`src/rtl/uart_pkg.sv`:
```
// Shared types and constants for the UART receive path.
package uart_pkg;

  typedef enum logic [2:0] {IDLE, START, DATA, PARITY, STOP, BREAK} uart_rx_state_t;

  localparam int unsigned MIN_CLKS_PER_BIT = 4;

endpackage

```
`src/rtl/bit_synchronizer.sv`:
```
// Multi-flop synchronizer for a single asynchronous bit; resets to 0.
module bit_synchronizer #(
  parameter int unsigned STAGES = 3
) (
  input  logic clk,
  input  logic rst_n,
  input  logic d_i,
  output logic q_o
);

  logic [STAGES-1:0] sync_q;

  always_ff @(posedge clk or negedge rst_n) begin
    if (!rst_n) sync_q <= '0;
    else        sync_q <= {sync_q[STAGES-2:0], d_i};
  end

  assign q_o = sync_q[STAGES-1];

endmodule

```
`src/rtl/counter.sv`:
```
// Up-counter with synchronous clear-to-zero (load) taking priority over advance (en).
module counter #(
  parameter int unsigned WIDTH = 8
) (
  input  logic             clk,
  input  logic             rst_n,
  input  logic             load_i,
  input  logic             en_i,
  output logic [WIDTH-1:0] count_o
);

  logic [WIDTH-1:0] count_q;

  always_ff @(posedge clk or negedge rst_n) begin
    if (!rst_n)      count_q <= '0;
    else if (load_i) count_q <= '0;
    else if (en_i)   count_q <= count_q + WIDTH'(1);
  end

  assign count_o = count_q;

endmodule

```
`src/rtl/uart_rx_ctrl.sv`:
```
// UART receiver: start/data/parity/stop sequencing with mid-bit sampling,
// valid/ready output register and single-cycle error pulses.
module uart_rx_ctrl
  import uart_pkg::*;
#(
  parameter int unsigned DATA_BITS   = 8,
  parameter int unsigned DIV_WIDTH   = 16,
  parameter int unsigned SYNC_STAGES = 3
) (
  input  logic                 clk,
  input  logic                 rst_n,
  input  logic                 rx,
  input  logic [DIV_WIDTH-1:0] clks_per_bit,
  input  logic                 parity_en,
  input  logic                 parity_odd,
  output logic [DATA_BITS-1:0] data,
  output logic                 valid,
  input  logic                 ready,
  output logic                 framing_err,
  output logic                 parity_err,
  output logic                 overrun
);

  localparam int unsigned IDX_W = $clog2(DATA_BITS + 1);
  localparam logic [IDX_W-1:0] LAST_IDX = IDX_W'(DATA_BITS - 1);

  uart_rx_state_t       state_q;
  logic                 rx_s;
  logic                 armed_q;
  logic [DIV_WIDTH-1:0] cpb_q, half_q, cpb_d;
  logic                 par_en_q, par_odd_q, par_bad_q;
  logic [DATA_BITS-1:0] shift_q, data_q;
  logic                 valid_q, ferr_q, perr_q, ovr_q;

  logic [DIV_WIDTH-1:0] timer;
  logic [IDX_W-1:0]     bit_idx;
  logic                 start_det, sample;
  logic                 timer_load, timer_en, idx_load, idx_en;

  bit_synchronizer #(.STAGES(SYNC_STAGES)) u_sync (
    .clk  (clk),
    .rst_n(rst_n),
    .d_i  (rx),
    .q_o  (rx_s)
  );

  counter #(.WIDTH(DIV_WIDTH)) u_bit_timer (
    .clk    (clk),
    .rst_n  (rst_n),
    .load_i (timer_load),
    .en_i   (timer_en),
    .count_o(timer)
  );

  counter #(.WIDTH(IDX_W)) u_bit_index (
    .clk    (clk),
    .rst_n  (rst_n),
    .load_i (idx_load),
    .en_i   (idx_en),
    .count_o(bit_idx)
  );

  always_comb begin
    cpb_d      = (clks_per_bit < DIV_WIDTH'(MIN_CLKS_PER_BIT)) ? DIV_WIDTH'(MIN_CLKS_PER_BIT)
                                                               : clks_per_bit;
    start_det  = (state_q == IDLE) && armed_q && !rx_s;
    sample     = 1'b0;
    case (state_q)
      START:             sample = (timer == (half_q - DIV_WIDTH'(1)));
      DATA, PARITY, STOP: sample = (timer == (cpb_q - DIV_WIDTH'(1)));
      default:           sample = 1'b0;
    endcase
    timer_load = start_det || sample;
    timer_en   = !timer_load && (state_q inside {START, DATA, PARITY, STOP});
    idx_load   = (state_q == START) && sample;
    idx_en     = (state_q == DATA) && sample && (bit_idx != LAST_IDX);
  end

  always_ff @(posedge clk or negedge rst_n) begin
    if (!rst_n) begin
      state_q   <= IDLE;
      armed_q   <= 1'b0;
      cpb_q     <= DIV_WIDTH'(MIN_CLKS_PER_BIT);
      half_q    <= DIV_WIDTH'(MIN_CLKS_PER_BIT / 2);
      par_en_q  <= 1'b0;
      par_odd_q <= 1'b0;
      par_bad_q <= 1'b0;
      shift_q   <= '0;
      data_q    <= '0;
      valid_q   <= 1'b0;
      ferr_q    <= 1'b0;
      perr_q    <= 1'b0;
      ovr_q     <= 1'b0;
    end else begin
      // synchronizer resets low, so a start is only trusted once the idle-high line is seen
      armed_q <= armed_q | rx_s;
      ferr_q  <= 1'b0;
      perr_q  <= 1'b0;
      ovr_q   <= 1'b0;
      if (valid_q && ready) valid_q <= 1'b0;

      case (state_q)
        IDLE: if (start_det) begin
          cpb_q     <= cpb_d;
          half_q    <= cpb_d >> 1;
          par_en_q  <= parity_en;
          par_odd_q <= parity_odd;
          par_bad_q <= 1'b0;
          state_q   <= START;
        end
        START: if (sample) state_q <= rx_s ? IDLE : DATA;
        DATA: if (sample) begin
          shift_q <= {rx_s, shift_q[DATA_BITS-1:1]};
          if (bit_idx == LAST_IDX) state_q <= par_en_q ? PARITY : STOP;
        end
        PARITY: if (sample) begin
          par_bad_q <= ((^shift_q) ^ rx_s) != par_odd_q;
          state_q   <= STOP;
        end
        STOP: if (sample) begin
          if (!rx_s) begin
            ferr_q  <= 1'b1;
            state_q <= BREAK;
          end else begin
            if (par_bad_q)     perr_q <= 1'b1;
            else if (!valid_q) begin
              data_q  <= shift_q;
              valid_q <= 1'b1;
            end else           ovr_q  <= 1'b1;
            state_q <= IDLE;
          end
        end
        BREAK:   if (rx_s) state_q <= IDLE;
        default: state_q <= IDLE;
      endcase
    end
  end

  assign data        = data_q;
  assign valid       = valid_q;
  assign framing_err = ferr_q;
  assign parity_err  = perr_q;
  assign overrun     = ovr_q;

endmodule

```
`config.mk`:
```
export PLATFORM = asap7
export DESIGN_NAME = uart_rx_ctrl
export DESIGN_NICKNAME = d
export VERILOG_FILES = /design/src/rtl/uart_pkg.sv /design/src/rtl/bit_synchronizer.sv /design/src/rtl/counter.sv /design/src/rtl/uart_rx_ctrl.sv
export SDC_FILE = /design/constraint.sdc
export NUM_CORES = 1
export LEC_CHECK = 0
export ABC_AREA = 1
export BUFFER_PORTS_ARGS = -buffer_cell BUFx2_ASAP7_75t_R
export CORE_ASPECT_RATIO = 0.6
export CORE_MARGIN = 2
export CORE_UTILIZATION = 35
export CORNER = BC
export DETAILED_ROUTE_END_ITERATION = 7
export SKIP_LAST_GASP = 1
export SLEW_MARGIN = 20
export SYNTH_ARGS = -nofsm -noshare
export SYNTH_HDL_FRONTEND = slang
export SYNTH_SLANG_ARGS = --single-unit
```
`constraint.sdc`:
```
# times in ps, capacitances in fF
create_clock -name clk -period 450 [get_ports clk]
set_input_delay 45 -clock clk [delete_from_list [all_inputs] [get_ports clk]]
set_output_delay 45 -clock clk [all_outputs]
set_load 1 [all_outputs]
```
# Word level (Yosys, flattened, before mapping)
# Index checks and enable logic that the tools add are counted.
[word_totals]
wordCells = 102
latchBits = 0
ff_bits = 81
input_bits = 22
output_inout_bits = 12
n_memories = 0
ramBits = 0
rom_bits = 0
[classes]
shifts = 0
n_mux = 38
mul = 0
n_bitwise = 4
div = 0
reduce_logical = 22
eq_ne = 17
n_addsub = 4
n_lt_le_gt_ge = 1
[ops]
columns = ["cell", "n"]
rows = [
  ["$mux W16", 3],
  ["$eq A16 B16 Y1", 2],
  ["$mux W3", 9],
  ["$mux W1", 20],
  ["$pmux W3 S6", 1],
  ["$add A16 B1 Y16 const B", 1],
  ["$lt A16 B3 Y1 const B", 1],
  ["$sub A15 B1 Y16 const B", 1],
  ["$sub A16 B1 Y16 const B", 1],
  ["$ne A2 B2 Y1 const B", 5],
  ["$mux W4", 2],
  ["$reduce_xor A8 Y1", 1],
  ["$logic_and A1 B1 Y1", 7],
  ["$reduce_and A7 Y1", 1],
  ["$eq A3 B2 Y1 const B", 2],
  ["$eq A3 B3 Y1 const B", 2],
  ["$reduce_bool A2 Y1", 3],
  ["$reduce_and A5 Y1", 1],
  ["$add A4 B1 Y4 const B", 1],
  ["$eq A4 B3 Y1 const B", 1],
  ["$ne A2 B1 Y1 const B", 2],
  ["$ne A4 B3 Y1 const B", 1],
  ["$pmux W1 S2", 2],
  ["$reduce_and A2 Y1", 2],
  ["12 further kinds", 14],
]

# Depth between registers and ports, before layout
# Gate-level depths: netlist of the first run.
[logic_depth]
ltp_word = 8
depth_mapped = 19
depth_no_buf = 17

# Modules after synthesis
# Synthesis of the first run repeated with hierarchy kept, for this count alone.
[hier_totals]
hier_cells = 579
hier_area_um2 = 76.880
[modules_own_cells]
columns = ["module", "seq_area_each_um2", "cells_per_inst", "n_inst", "area_each_um2"]
rows = [
  ["uart_rx_ctrl", 16.300, 417, 1, 54.952],
  ["counter (u_bit_timer)", 6.065, 128, 1, 16.796],
  ["counter (u_bit_index)", 1.516, 27, 1, 3.732],
  ["bit_synchronizer", 1.137, 7, 1, 1.400],
]

# Least setup slack after synthesis of the first run
# OpenSTA, ideal clock, no wires.
[synth_timing]
path_kind = "register -> register"
from = "register state_q[1]"
to = "register u_bit_timer.count_q[5], in the netlist u_bit_timer.count_o[5]"
synth_period_minus_slack_ps = 367.7
setup_slack_ps = 82.3
path_stages_with_launch = 18
required_ps = 434.9
setup_time_ps = 15.1
t_arrival_ps = 352.6
n_path_buf = 3
path_cell_list = "DFFASRHQNx1 -> INVx3 -> NAND2x2 -> OAI21x1 -> BUFx6f -> BUFx12f -> NOR2x1 -> NOR2x1 -> NOR3x2 -> NAND2x1 -> XOR2x2 -> NOR2x1 -> NAND2x1 -> NOR2x2 -> NAND2x2 -> OAI21x1 -> BUFx12f -> OAI21x1"
[synth_via]
elab_chain_len = 7
elab_cells_between_ends = 15
classes_between = "eq/ne (4); mux (2); reduce/logical (9)"
[synth_lines]
columns = ["element", "line", "source"]
rows = [
  ["from (decl)", "uart_rx_ctrl.sv:27", "uart_rx_state_t state_q;"],
  ["from (signal assigned)", "uart_rx_ctrl.sv:111", "START: if (sample) state_q <= rx_s ? IDLE : DATA;"],
  ["from (signal assigned)", "uart_rx_ctrl.sv:114", "if (bit_idx == LAST_IDX) state_q <= par_en_q ? PARITY : STOP;"],
  ["$eq A3 B2 Y1, or another cell as far along", "uart_rx_ctrl.sv:68, uart_rx_ctrl.sv:74", ""],
  ["$reduce_or A3 Y1 / $logic_and A1 B1 Y1 (equally long branches)", "uart_rx_ctrl.sv:68, uart_rx_ctrl.sv:66", ""],
  ["$pmux W1 S2 / $logic_and A1 B1 Y1 (equally long branches)", "uart_rx_ctrl.sv:68, uart_rx_ctrl.sv:66", ""],
  ["$logic_or A1 B1 Y1", "uart_rx_ctrl.sv:73", "timer_load = start_det || sample;"],
  ["$logic_not A1 Y1", "uart_rx_ctrl.sv:74", "timer_en = !timer_load && (state_q inside {START, DATA, PARITY, STOP});"],
  ["$logic_and A1 B1 Y1", "uart_rx_ctrl.sv:74", ""],
  ["$reduce_bool A2 Y1 (no line)", "-", ""],
  ["to (signal assigned)", "counter.sv:17", "else if (en_i) count_q <= count_q + WIDTH'(1);"],
  ["to (decl)", "counter.sv:12", "logic [WIDTH-1:0] count_q;"],
]
# Several ways; a longest one is shown, not always the timed one.
# A chain may end at the register's enable or synchronous reset.

# Worst setup path after layout of the first run
# Ends and elaborated chain as after synthesis.

==> results of run 1 <==
## cell type report
cell class | instances | area share [%]
multi-input cells | 409 | 54.14
inverters | 93 | 4.838
tie cells | 66 | 3.349
clock inverters | 3 | 0.3214
well taps | 84 | 2.842
repair buffers | 43 | 3.857
flip-flops and latches | 66 | 29.03
clock buffers | 12 | 1.624
## per-layer routing
| metal | part of all wire (%) | wire length (um) | vias up | global-route usage [%] |
|---|---|---|---|---|
| M7 | 0 | 0 | - | 0 |
| M4 | 9.4 | 150 | 35 | 2.135 |
| M6 | 0 | 0 | 0 | 0 |
| M3 | 38 | 611 | 248 | 8.059 |
| M5 | 1.8 | 29 | 2 | 1.065 |
| M2 | 50 | 796 | 2870 | 15.68 |
| M1 | - | - | 2006 | - |
## cells by family after synthesis
kind of cell | count (synthesis) | share of synthesized area (%)
XOR/XNOR | 43 | 8.929
AND/OR/NAND/NOR | 229 | 31.13
buffers and inverters | 108 | 7.519
flip-flops | 66 | 32.26
AO/OA/AOI/OAI | 137 | 20.11
other | 1 | 0.05639
## registers in the layout, indices dropped and copies added (netlist names), 3 cells and up
name,flops
u_bit_index.count_o,4
shift_q,8
cpb_q,16
state_q,3
data,8
u_bit_timer.count_o,16
u_sync.sync_q,3
## power by group through the flow
stage	logic (mW)	registers [mW]	clock network, mW
after CTS	1.24	0.265	0.167
after global routing	1.30	0.267	0.175
final	1.24	0.264	0.164
after floorplan	1.14	0.260	0
after global placement	1.23	0.268	0
after detailed placement	1.24	0.269	0
## cells in the final DEF, fill, tap and decap left out, drive strengths merged, types with 3 or more instances in the layout
master | synthesis | layout
INV | 93 | 96
NOR2 | 93 | 93
AOI21 | 67 | 67
DFFASRHQN | 66 | 66
TIEHI | 1 | 66
NAND2 | 60 | 60
BUF | 15 | 55
XOR2 | 41 | 41
OAI21 | 31 | 31
AND3 | 27 | 27
AO21 | 24 | 24
NAND3 | 18 | 18
AND2 | 11 | 11
NOR3 | 8 | 8
OAI22 | 6 | 6
AND4 | 4 | 4
OR4 | 4 | 4
OA21 | 3 | 3
AO22 | 3 | 3
## what timing repair did
action / in CTS / in global routing
endpoints found under the hold margin: 1 / 0
setup buffers: 0 / 0
hold buffers: 1 / 0
## worst max-delay path by stage
| stage | from | endpoint | slack (ps) | depth (start not counted) |
|---|---|---|---|---|
| floorplan | state_q[1] | u_bit_timer.count_o[5] | 82 | 17 |
| global route | state_q[1] | u_bit_timer.count_o[7] | 15 | 16 |
| detailed placement | state_q[1] | u_bit_timer.count_o[7] | 33 | 16 |
| finish | state_q[1] | u_bit_timer.count_o[5] | 31 | 16 |
| CTS | state_q[1] | u_bit_timer.count_o[5] | 30 | 16 |
| global placement | state_q[1] | u_bit_timer.count_o[5] | 41 | 16 |
==> flow_summary_export.csv, run 1 <==
group,metric,value,unit
status,status,"finished, final reports clean",
worst_setup_path,rr_startpoint,"state_q[1]",
timing,skew,3.468,ps
worst_setup_path,max_stage_delay,58,ps
finish,seq_area,25.02,um^2
worst_setup_path,crit_arrival,452,ps
power_and_ir_drop,p_sw_share,56.71,%
worst_setup_path,critPathKind,"reg2reg",
global_routing,overflow,0,
logic_synthesis,async_reset_ff_share,100.0,%
global_routing,grt_pass1_vias,4577,
finish,final_layout_size_suffix_gt1_share,22.11,%
power_and_ir_drop,p_per_area,19310,mW/mm^2
detailed_routing,num_vias,5161,
worst_setup_path,r2r_setup_slack,31,ps
finish,n_antenna_cell,0,
worst_setup_path,crit_slowest_cell,"DFFASRHQNx1",
floorplan,io_pins,34,
power_and_ir_drop,p_int,720.7,uW
min_path,min_path_type,"in2reg",
timing,worst_pin_slew,110.4,ps
floorplan,die_h,15.53,um
finish,multiInputGateArea,46.67,um^2
detailed_routing,drt-wirelength-per-cell,2.046,um
timing,timing.hold.ws,6.862,ps
worst_setup_path,start_kind,"flop",
detailed_routing,drc_errors,0,
detailed_routing,first_pass_iters,4,
logic_synthesis,synthCells,584,
finish,nets,710,
worst_setup_path,crit_chain,"NAND2x1 -> OAI21x1 -> NOR2x2 -> NOR2x2 -> NOR2x2 -> NAND2x2 -> NOR2x1 -> NAND2x1 -> XOR2x2 -> NOR2x1 -> NAND2x1 -> NOR2x2 -> NAND2x2 -> OAI21x1 -> BUFx3 -> OAI21x1",
logic_synthesis,yosysMostFrequentCell,"INVx1",
timing,min_period_over_period,93.22,%
clock_network,clock_sinks,66,
run,max_cap_viol_count,0,
power_and_ir_drop,finalPower,1.665,mW
detailed_routing,viasPerCell,6.651,
floorplan,dieArea,360.6,um^2
power_and_ir_drop,peakVddDrop,0.004453,V
clock_network,h-tree-depth,3,
logic_synthesis,synth_top_area_share,32.26,%
detailed_routing,antenna_left,0,
min_path,min_path_cells,2,
timing,setup_violations,0,
clock_network,cts_tree,"done",
clock_network,ctsResizeCount,0,
clock_network,clock_path_buffers,2,
timing,hold_violations,0,
floorplan,start_util,35.78,%
power_and_ir_drop,switchingPower,944.0,uW
finish,instances_no_fill,776,
power_and_ir_drop,p_comb_share,74.3,%
logic_synthesis,yosysSeqAreaShare,32.26,%
finish,final_area,86.20,um^2
finish,fin_util,39.76,%
place,place_area,84.45,um^2
floorplan,std_cell_rows,42,
finish,synthToLayoutAreaGrowth,11.13,%
worst_setup_path,end_kind,"flop",
logic_synthesis,synth_top_area_cell,"DFFASRHQNx1",
detailed_routing,drt_iter0_drc,102,
clock_network,root_buffer,"BUFx4",
power_and_ir_drop,clockPowerShare,9.9,%
detailed_routing,routed_wl,1588,um
logic_synthesis,yosysUniqueCellTypes,35,
clock_network,cts_inserted_buffers,9,
logic_synthesis,yosys_warnings,1,
floorplan,die_w,23.22,um
timing,layout_setup_ws,30.52,ps
worst_setup_path,cp_max_fo,10,
finish,fillers,1083,
global_routing,grt_max_degree,40,
worst_setup_path,r2r.worst_path.cells,16,
logic_synthesis,ys_seq_elements,66,
place,dp_worst_setup_slack,32.59,ps
logic_synthesis,syn_area_per_cell,0.1328,um^2
worst_setup_path,rr_endpoint,"u_bit_timer.count_o[5]",
logic_synthesis,dominantRegCellSynth,"DFFASRHQNx1",
place,hpwl,1332,um
timing,setup_tns,0,ps
power_and_ir_drop,p_seq_share,15.9,%
timing,relSlewSlack,65.51,%
logic_synthesis,synth_area_leaders,"DFFASRHQNx1, AOI21x1, XOR2x2",
worst_setup_path,path_buf_inv,1,
logic_synthesis,synthesis.area,77.57,um^2
clock_network,clk_pin_slew,17,ps
timing,final_max_slew_viol_count,0,
global_routing,grt_pass1_wl,2475,um
worst_setup_path,required,483,ps
power_and_ir_drop,p_leak,44.38,nW
place,post-place-cells,760,
place,numPortBuffers,33,
timing,rsz0062_at_grt,"false",
timing,fmax,2384,MHz
timing,finalCriticalPeriod,419.5,ps
floorplan,core,216.8,um^2
min_path,worstHoldStart,"rx",
clock_network,clk_latency,48,ps
global_routing,grt.total_usage,5.444,%
worst_setup_path,cp_common_cell,"NOR2x2",
worst_setup_path,critPathTopFamily,"simple AND/OR/NAND/NOR gates",
min_path,hold_end,"u_sync.sync_q[0]",
place,gp_congestion,0.5690,
logic_synthesis,synth_common_cells,"INVx1, NOR2x1, AOI21x1",
No activity file was read; power rests on OpenSTA's default activity.
==> inputs of run 2 (changes only) <==
--- a/config.mk
+++ b/config.mk
@@ -6,12 +6,13 @@
 export NUM_CORES = 1
 export LEC_CHECK = 0
 export ABC_AREA = 1
-export BUFFER_PORTS_ARGS = -buffer_cell BUFx2_ASAP7_75t_R
+export BUFFER_PORTS_ARGS = -buffer_cell BUFx4_ASAP7_75t_R
 export CORE_ASPECT_RATIO = 0.6
 export CORE_MARGIN = 2
 export CORE_UTILIZATION = 35
 export CORNER = BC
 export DETAILED_ROUTE_END_ITERATION = 7
+export REMOVE_ABC_BUFFERS = 1
 export SKIP_LAST_GASP = 1
 export SLEW_MARGIN = 20
 export SYNTH_ARGS = -nofsm -noshare
==> run 2 against run 1 <==
  * Non-clock buffer count decreased by 1
  * Register-to-register slack got worse by 6 ps
  * Sequential power about the same
  * Largest cell class unchanged
  * Setup slack got worse by 6.3 ps
  * Critical path depth unchanged
  * Global-route usage increased by 0.058 points
  * Sequential cell count unchanged
==> flow_summary_export.csv, run 2 (synthesized netlist as in run 1, its figures left out) <==
group,metric,value,unit
place,numPortBuffers,33,
worst_setup_path,critPathTopFamily,"simple AND/OR/NAND/NOR gates",
place,place_area,85.32,um^2
timing,hold_violations,0,
power_and_ir_drop,switchingPower,943.0,uW
floorplan,std_cell_rows,42,
status,status,"finished, final reports clean",
place,hpwl,1315,um
detailed_routing,routed_wl,1587,um
worst_setup_path,path_buf_inv,1,
timing,fmax,2349,MHz
finish,layout_common_cells,"INVx1, NOR2x1, AOI21x1",
worst_setup_path,crit_slowest_cell,"DFFASRHQNx1",
power_and_ir_drop,p_per_area,19210,mW/mm^2
worst_setup_path,cp_max_fo,10,
global_routing,overflow,0,
power_and_ir_drop,p_comb_share,73.8,%
detailed_routing,antenna_left,0,
clock_network,clock_path_buffers,2,
timing,worst_pin_slew,182.6,ps
clock_network,cts_tree,"done",
detailed_routing,first_pass_iters,3,
finish,final_area,87.22,um^2
worst_setup_path,critPathKind,"reg2reg",
timing,min_period_over_period,94.61,%
floorplan,core,216.8,um^2
clock_network,h-tree-depth,3,
detailed_routing,drc_errors,0,
timing,skew,3.521,ps
worst_setup_path,crit_arrival,460,ps
worst_setup_path,start_kind,"flop",
clock_network,clk_pin_slew,15,ps
power_and_ir_drop,p_int,732.7,uW
clock_network,clk_latency,49,ps
global_routing,grt_max_degree,67,
timing,final_max_slew_viol_count,0,
power_and_ir_drop,p_seq_share,15.9,%
place,post-place-cells,759,
detailed_routing,drt-wirelength-per-cell,2.045,um
worst_setup_path,max_stage_delay,58,ps
clock_network,clock_sinks,66,
finish,synthToLayoutAreaGrowth,12.44,%
worst_setup_path,required,485,ps
power_and_ir_drop,clockPowerShare,10.3,%
timing,setup_violations,0,
global_routing,grt_pass1_vias,4617,
detailed_routing,viasPerCell,6.718,
floorplan,start_util,35.78,%
finish,multiInputGateArea,46.67,um^2
timing,finalCriticalPeriod,425.8,ps
min_path,min_path_type,"in2async",
timing,setup_tns,0,ps
global_routing,grt_pass1_wl,2480,um
finish,n_antenna_cell,0,
worst_setup_path,end_kind,"flop",
place,gp_congestion,0.5724,
floorplan,dieArea,360.6,um^2
floorplan,die_h,15.53,um
floorplan,io_pins,34,
detailed_routing,num_vias,5213,
floorplan,die_w,23.22,um
timing,rsz0062_at_grt,"false",
finish,instances_no_fill,776,
finish,mostFrequentLayoutCell,"INVx1",
power_and_ir_drop,peakVddDrop,0.004748,V
timing,layout_setup_ws,24.24,ps
global_routing,grt.total_usage,5.502,%
clock_network,cts_inserted_buffers,9,
finish,fillers,1086,
finish,nets,709,
clock_network,cts_setup_buffers,0,
place,dp_worst_setup_slack,28.12,ps
run,max_cap_viol_count,0,
finish,seq_area,25.02,um^2
power_and_ir_drop,p_sw_share,56.27,%
clock_network,ctsResizeCount,0,
finish,final_layout_size_suffix_gt1_share,22.11,%
timing,relSlewSlack,42.93,%
worst_setup_path,cp_common_cell,"NOR2x2",
worst_setup_path,crit_chain,"NAND2x1 -> OAI21x1 -> NOR2x2 -> NOR2x2 -> NOR2x2 -> NAND2x2 -> NOR2x1 -> NAND2x1 -> XOR2x2 -> NOR2x1 -> NAND2x1 -> NOR2x2 -> NAND2x2 -> OAI21x1 -> BUFx3 -> NOR2x1",
clock_network,root_buffer,"BUFx4",
detailed_routing,drt_iter0_drc,112,
power_and_ir_drop,p_leak,45.58,nW
## run 2: through the flow
| step | hold slack, ps | util [%] | total power, mW |
|---|---|---|---|
| finish | 7.298 | 40.23 | 1.676 |
| global route | 7.660 | 40.23 | 1.750 |
| CTS | 8.263 | 40.23 | 1.682 |
| detailed placement | 31.13 | 39.36 | 1.509 |
| global placement | 30.93 | 39.36 | 1.498 |
| floorplan | 19.21 | - | 1.376 |
## run 2: worst paths after layout
path / startpoint / end / slack, ps / depth (start not counted)
max in group asynchronous: rst_n / cpb_q[2] / 384 / 1
min reg2reg: u_sync.sync_q[1] / u_sync.sync_q[2] / 29 / 1
max: state_q[1] / u_bit_timer.count_o[15] / 24 / 16
min in group clk: rx / u_sync.sync_q[0] / 12 / 2
min: rst_n / u_sync.sync_q[0] / 7 / 1
max reg2reg: state_q[1] / u_bit_timer.count_o[15] / 24 / 16
## run 2: layout make-up
cell class / instances / area share [%]
multi-input cells: 409 / 53.51
repair buffers: 42 / 4.814
clock inverters: 3 / 0.2842
tie cells: 66 / 3.310
clock buffers: 13 / 1.805
flip-flops and latches: 66 / 28.69
inverters: 93 / 4.781
well taps: 84 / 2.808
## run 2: power by group through the flow
stage / clock [mW] / combinational, mW / sequential (mW)
floorplan: 0 / 1.11 / 0.263
global placement: 0 / 1.23 / 0.270
detailed placement: 0 / 1.24 / 0.271
CTS: 0.175 / 1.24 / 0.267
global route: 0.183 / 1.30 / 0.269
finish: 0.172 / 1.24 / 0.266
## run 2: per-layer routing
layer	global-route usage, %	wire, um	up-vias
M1	-	-	2004
M2	15.86	818	2918
M3	7.887	593	257
M4	2.199	136	34
M5	1.353	38	0
M6	0	0	0
M7	0	0	-
## run 2: repair_timing
| item | 4_1_cts | 5_1_grt |
|---|---|---|
| endpoints found under the setup margin | 0 | 0 |
| hold buffers | 1 | 0 |
| endpoints found under the hold margin | 1 | 0 |
## run 2: worst reg2reg max path, delay by kind of cell, from the launching register on
family,cells,stage delay [ps]
DFF,1,58
xor gates and xnor gates,1,28
buffers and inverters,1,36
AOI/OAI and AO/OA,2,78
and+or+nand+nor,12,213
==> inputs of run 3 (changes only) <==
--- a/config.mk
+++ b/config.mk
@@ -9,9 +9,10 @@
 export BUFFER_PORTS_ARGS = -buffer_cell BUFx4_ASAP7_75t_R
 export CORE_ASPECT_RATIO = 0.6
 export CORE_MARGIN = 2
-export CORE_UTILIZATION = 35
+export CORE_UTILIZATION = 53
 export CORNER = BC
 export DETAILED_ROUTE_END_ITERATION = 7
+export PLACE_DENSITY = 0.73
 export REMOVE_ABC_BUFFERS = 1
 export SKIP_LAST_GASP = 1
 export SLEW_MARGIN = 20
==> constraint.sdc (replaced) <==
# times in ps, capacitances in fF
create_clock -name clk -period 465 [get_ports clk]
set_input_delay 46.5 -clock clk [delete_from_list [all_inputs] [get_ports clk]]
set_output_delay 46.5 -clock clk [all_outputs]
set_load 1 [all_outputs]
==> run 3 against run 2 <==
  * Die area is 27% lower
  * Sequential cell count stayed put
  * Clock skew down 0.40 ps
  * Via count increased by 0.27%
==> flow_summary_export.csv, run 3 (synthesized netlist as in run 1, its figures left out) <==
group,metric,value,unit
min_path,worstHoldStart,"rx",
timing,hold_violations,0,
global_routing,grt_pass1_vias,4661,
power_and_ir_drop,switchingPower,915.2,uW
clock_network,cts_tree,"done",
status,status,"finished, final reports clean",
worst_setup_path,crit_start,"state_q[2]",
worst_setup_path,start_kind,"flop",
power_and_ir_drop,clockPowerShare,11.3,%
detailed_routing,antenna_left,0,
finish,nets,708,
clock_network,ctsResizeCount,0,
finish,mostFrequentLayoutCell,"INVx1",
timing,min_period_over_period,93.18,%
clock_network,root_buffer,"BUFx4",
global_routing,grt_pass1_wl,2422,um
finish,synthToLayoutAreaGrowth,12.09,%
place,numPortBuffers,33,
detailed_routing,routed_wl,1506,um
global_routing,grt.total_usage,7.130,%
power_and_ir_drop,p_per_area,18900,mW/mm^2
run,max_cap_viol_count,0,
detailed_routing,drc_errors,0,
finish,layout_common_cells,"INVx1, NOR2x1, AOI21x1",
clock_network,cts_inserted_buffers,9,
timing,relSlewSlack,52.92,%
power_and_ir_drop,finalPower,1.643,mW
detailed_routing,num_vias,5227,
clock_network,clk_latency,47,ps
min_path,hold_end,"u_sync.sync_q[0]",
timing,worst_pin_slew,150.6,ps
timing,finalCriticalPeriod,433.3,ps
floorplan,io_pins,34,
power_and_ir_drop,p_leak,45.88,nW
timing,fmax,2308,MHz
finish,n_antenna_cell,0,
worst_setup_path,rr_endpoint,"u_bit_timer.count_o[7]",
worst_setup_path,end_kind,"flop",
finish,fin_util,60.90,%
global_routing,grt_max_degree,67,
worst_setup_path,r2r_setup_slack,32,ps
min_path,min_path_cells,2,
power_and_ir_drop,peakVddDrop,0.005423,V
floorplan,std_cell_rows,34,
timing,setup_violations,0,
place,hpwl,1231,um
floorplan,dieArea,262.3,um^2
clock_network,h-tree-depth,3,
clock_network,clock_path_buffers,2,
clock_network,clock_sinks,66,
power_and_ir_drop,p_comb_share,73.1,%
worst_setup_path,rr_startpoint,"state_q[2]",
min_path,min_path_type,"in2reg",
floorplan,die_h,13.37,um
clock_network,clk_pin_slew,17,ps
worst_setup_path,required,498,ps
power_and_ir_drop,p_sw_share,55.70,%
clock_network,postCtsHoldBufs,1,
floorplan,start_util,54.33,%
worst_setup_path,r2r.worst_path.cells,16,
worst_setup_path,crit_arrival,466,ps
detailed_routing,drt-wirelength-per-cell,1.984,um
worst_setup_path,cp_max_fo,11,
timing,rsz0062_at_grt,"false",
timing,final_max_slew_viol_count,0,
worst_setup_path,critPathKind,"reg2reg",
global_routing,overflow,0,
finish,final_layout_size_suffix_gt1_share,22.00,%
timing,skew,3.125,ps
floorplan,die_w,19.62,um
detailed_routing,drt_iter0_drc,110,
finish,fillers,793,
floorplan,core,142.8,um^2
power_and_ir_drop,p_int,727.7,uW
power_and_ir_drop,p_seq_share,15.5,%
detailed_routing,viasPerCell,6.887,
clock_network,cts_setup_buffers,0,
detailed_routing,first_pass_iters,3,
place,gp_congestion,0.6118,
[run 3: cell types whose count changed in the layout (fill, tap and decap cells not counted)]
| cell | delta |
|---|---|
| BUFx6f | +1 |
| BUFx12 | +2 |
| BUFx3 | -2 |
| INVx3 | -2 |
| BUFx8 | -1 |
| INVx4 | +2 |
| INVx5 | -1 |
[run 3: cell type report]
| type | instances | area, um^2 | area share (%) |
|---|---|---|---|
| inverters | 93 | 4.170 | 4.796 |
| well taps | 68 | 1.983 | 2.281 |
| multi-input cells | 409 | 46.67 | 53.68 |
| flip-flops and latches | 66 | 25.02 | 28.78 |
| clock buffers | 14 | 1.866 | 2.147 |
| repair buffers | 41 | 4.170 | 4.796 |
| tie cells | 66 | 2.887 | 3.320 |
| clock inverters | 2 | 0.1750 | 0.2012 |
[run 3: layer usage]
layer	track usage (%)	up-vias	wire length (um)
M7	0	-	0
M6	0	0	0
M5	1.173	0	19
M4	2.548	21	166
M3	11.71	311	624
M2	19.59	2893	695
M1	-	2002	-
[run 3: how the worst max path moves through the flow]
stage / depth (start not counted) / slack, ps / to
after floorplan: 15 / -13 / data[0]
after global placement: 15 / 46 / u_bit_timer.count_o[5]
after detailed placement: 16 / 38 / u_bit_timer.count_o[7]
after CTS: 16 / 34 / u_bit_timer.count_o[7]
after global routing: 16 / 17 / u_bit_timer.count_o[7]
final: 16 / 32 / u_bit_timer.count_o[7]
[run 3: worst max-delay path, stage by stage, from the launching register on]
cell and delay, ps:
DFFASRHQNx1 61, INVx2 17, NAND3x1 32, BUFx3 31, AOI21x1 10, NOR2x1 24
NOR2x1 23, NAND2x1 23, NOR2x2 17, NAND2x1 12, XOR2x2 27, NOR2x1 12
NAND2x1 13, NOR2x2 17, NAND2x2 16, OAI21x1 54, OAI21x1 20
[run 3: power by group through the flow]
stage               logic, mW  clock network, mW  registers, mW
floorplan                1.08                  0          0.255
global placement         1.18                  0          0.259
detailed placement       1.20                  0          0.260
CTS                      1.20              0.188          0.256
global route             1.25              0.195          0.258
finish                   1.20              0.186          0.255
[run 3: metrics by stage]
stage	hold slack, ps	instances	setup TNS (ps)	worst slack, ps	area (um^2)
after global placement	31.06	742	0	45.56	84.83
after floorplan	20.71	634	-279.3	-13.00	78.75
after detailed placement	31.30	742	0	37.64	84.83
after global routing	10.47	759	0	16.64	86.94
after CTS	11.61	759	0	34.26	86.94
final	13.30	759	0	31.71	86.94
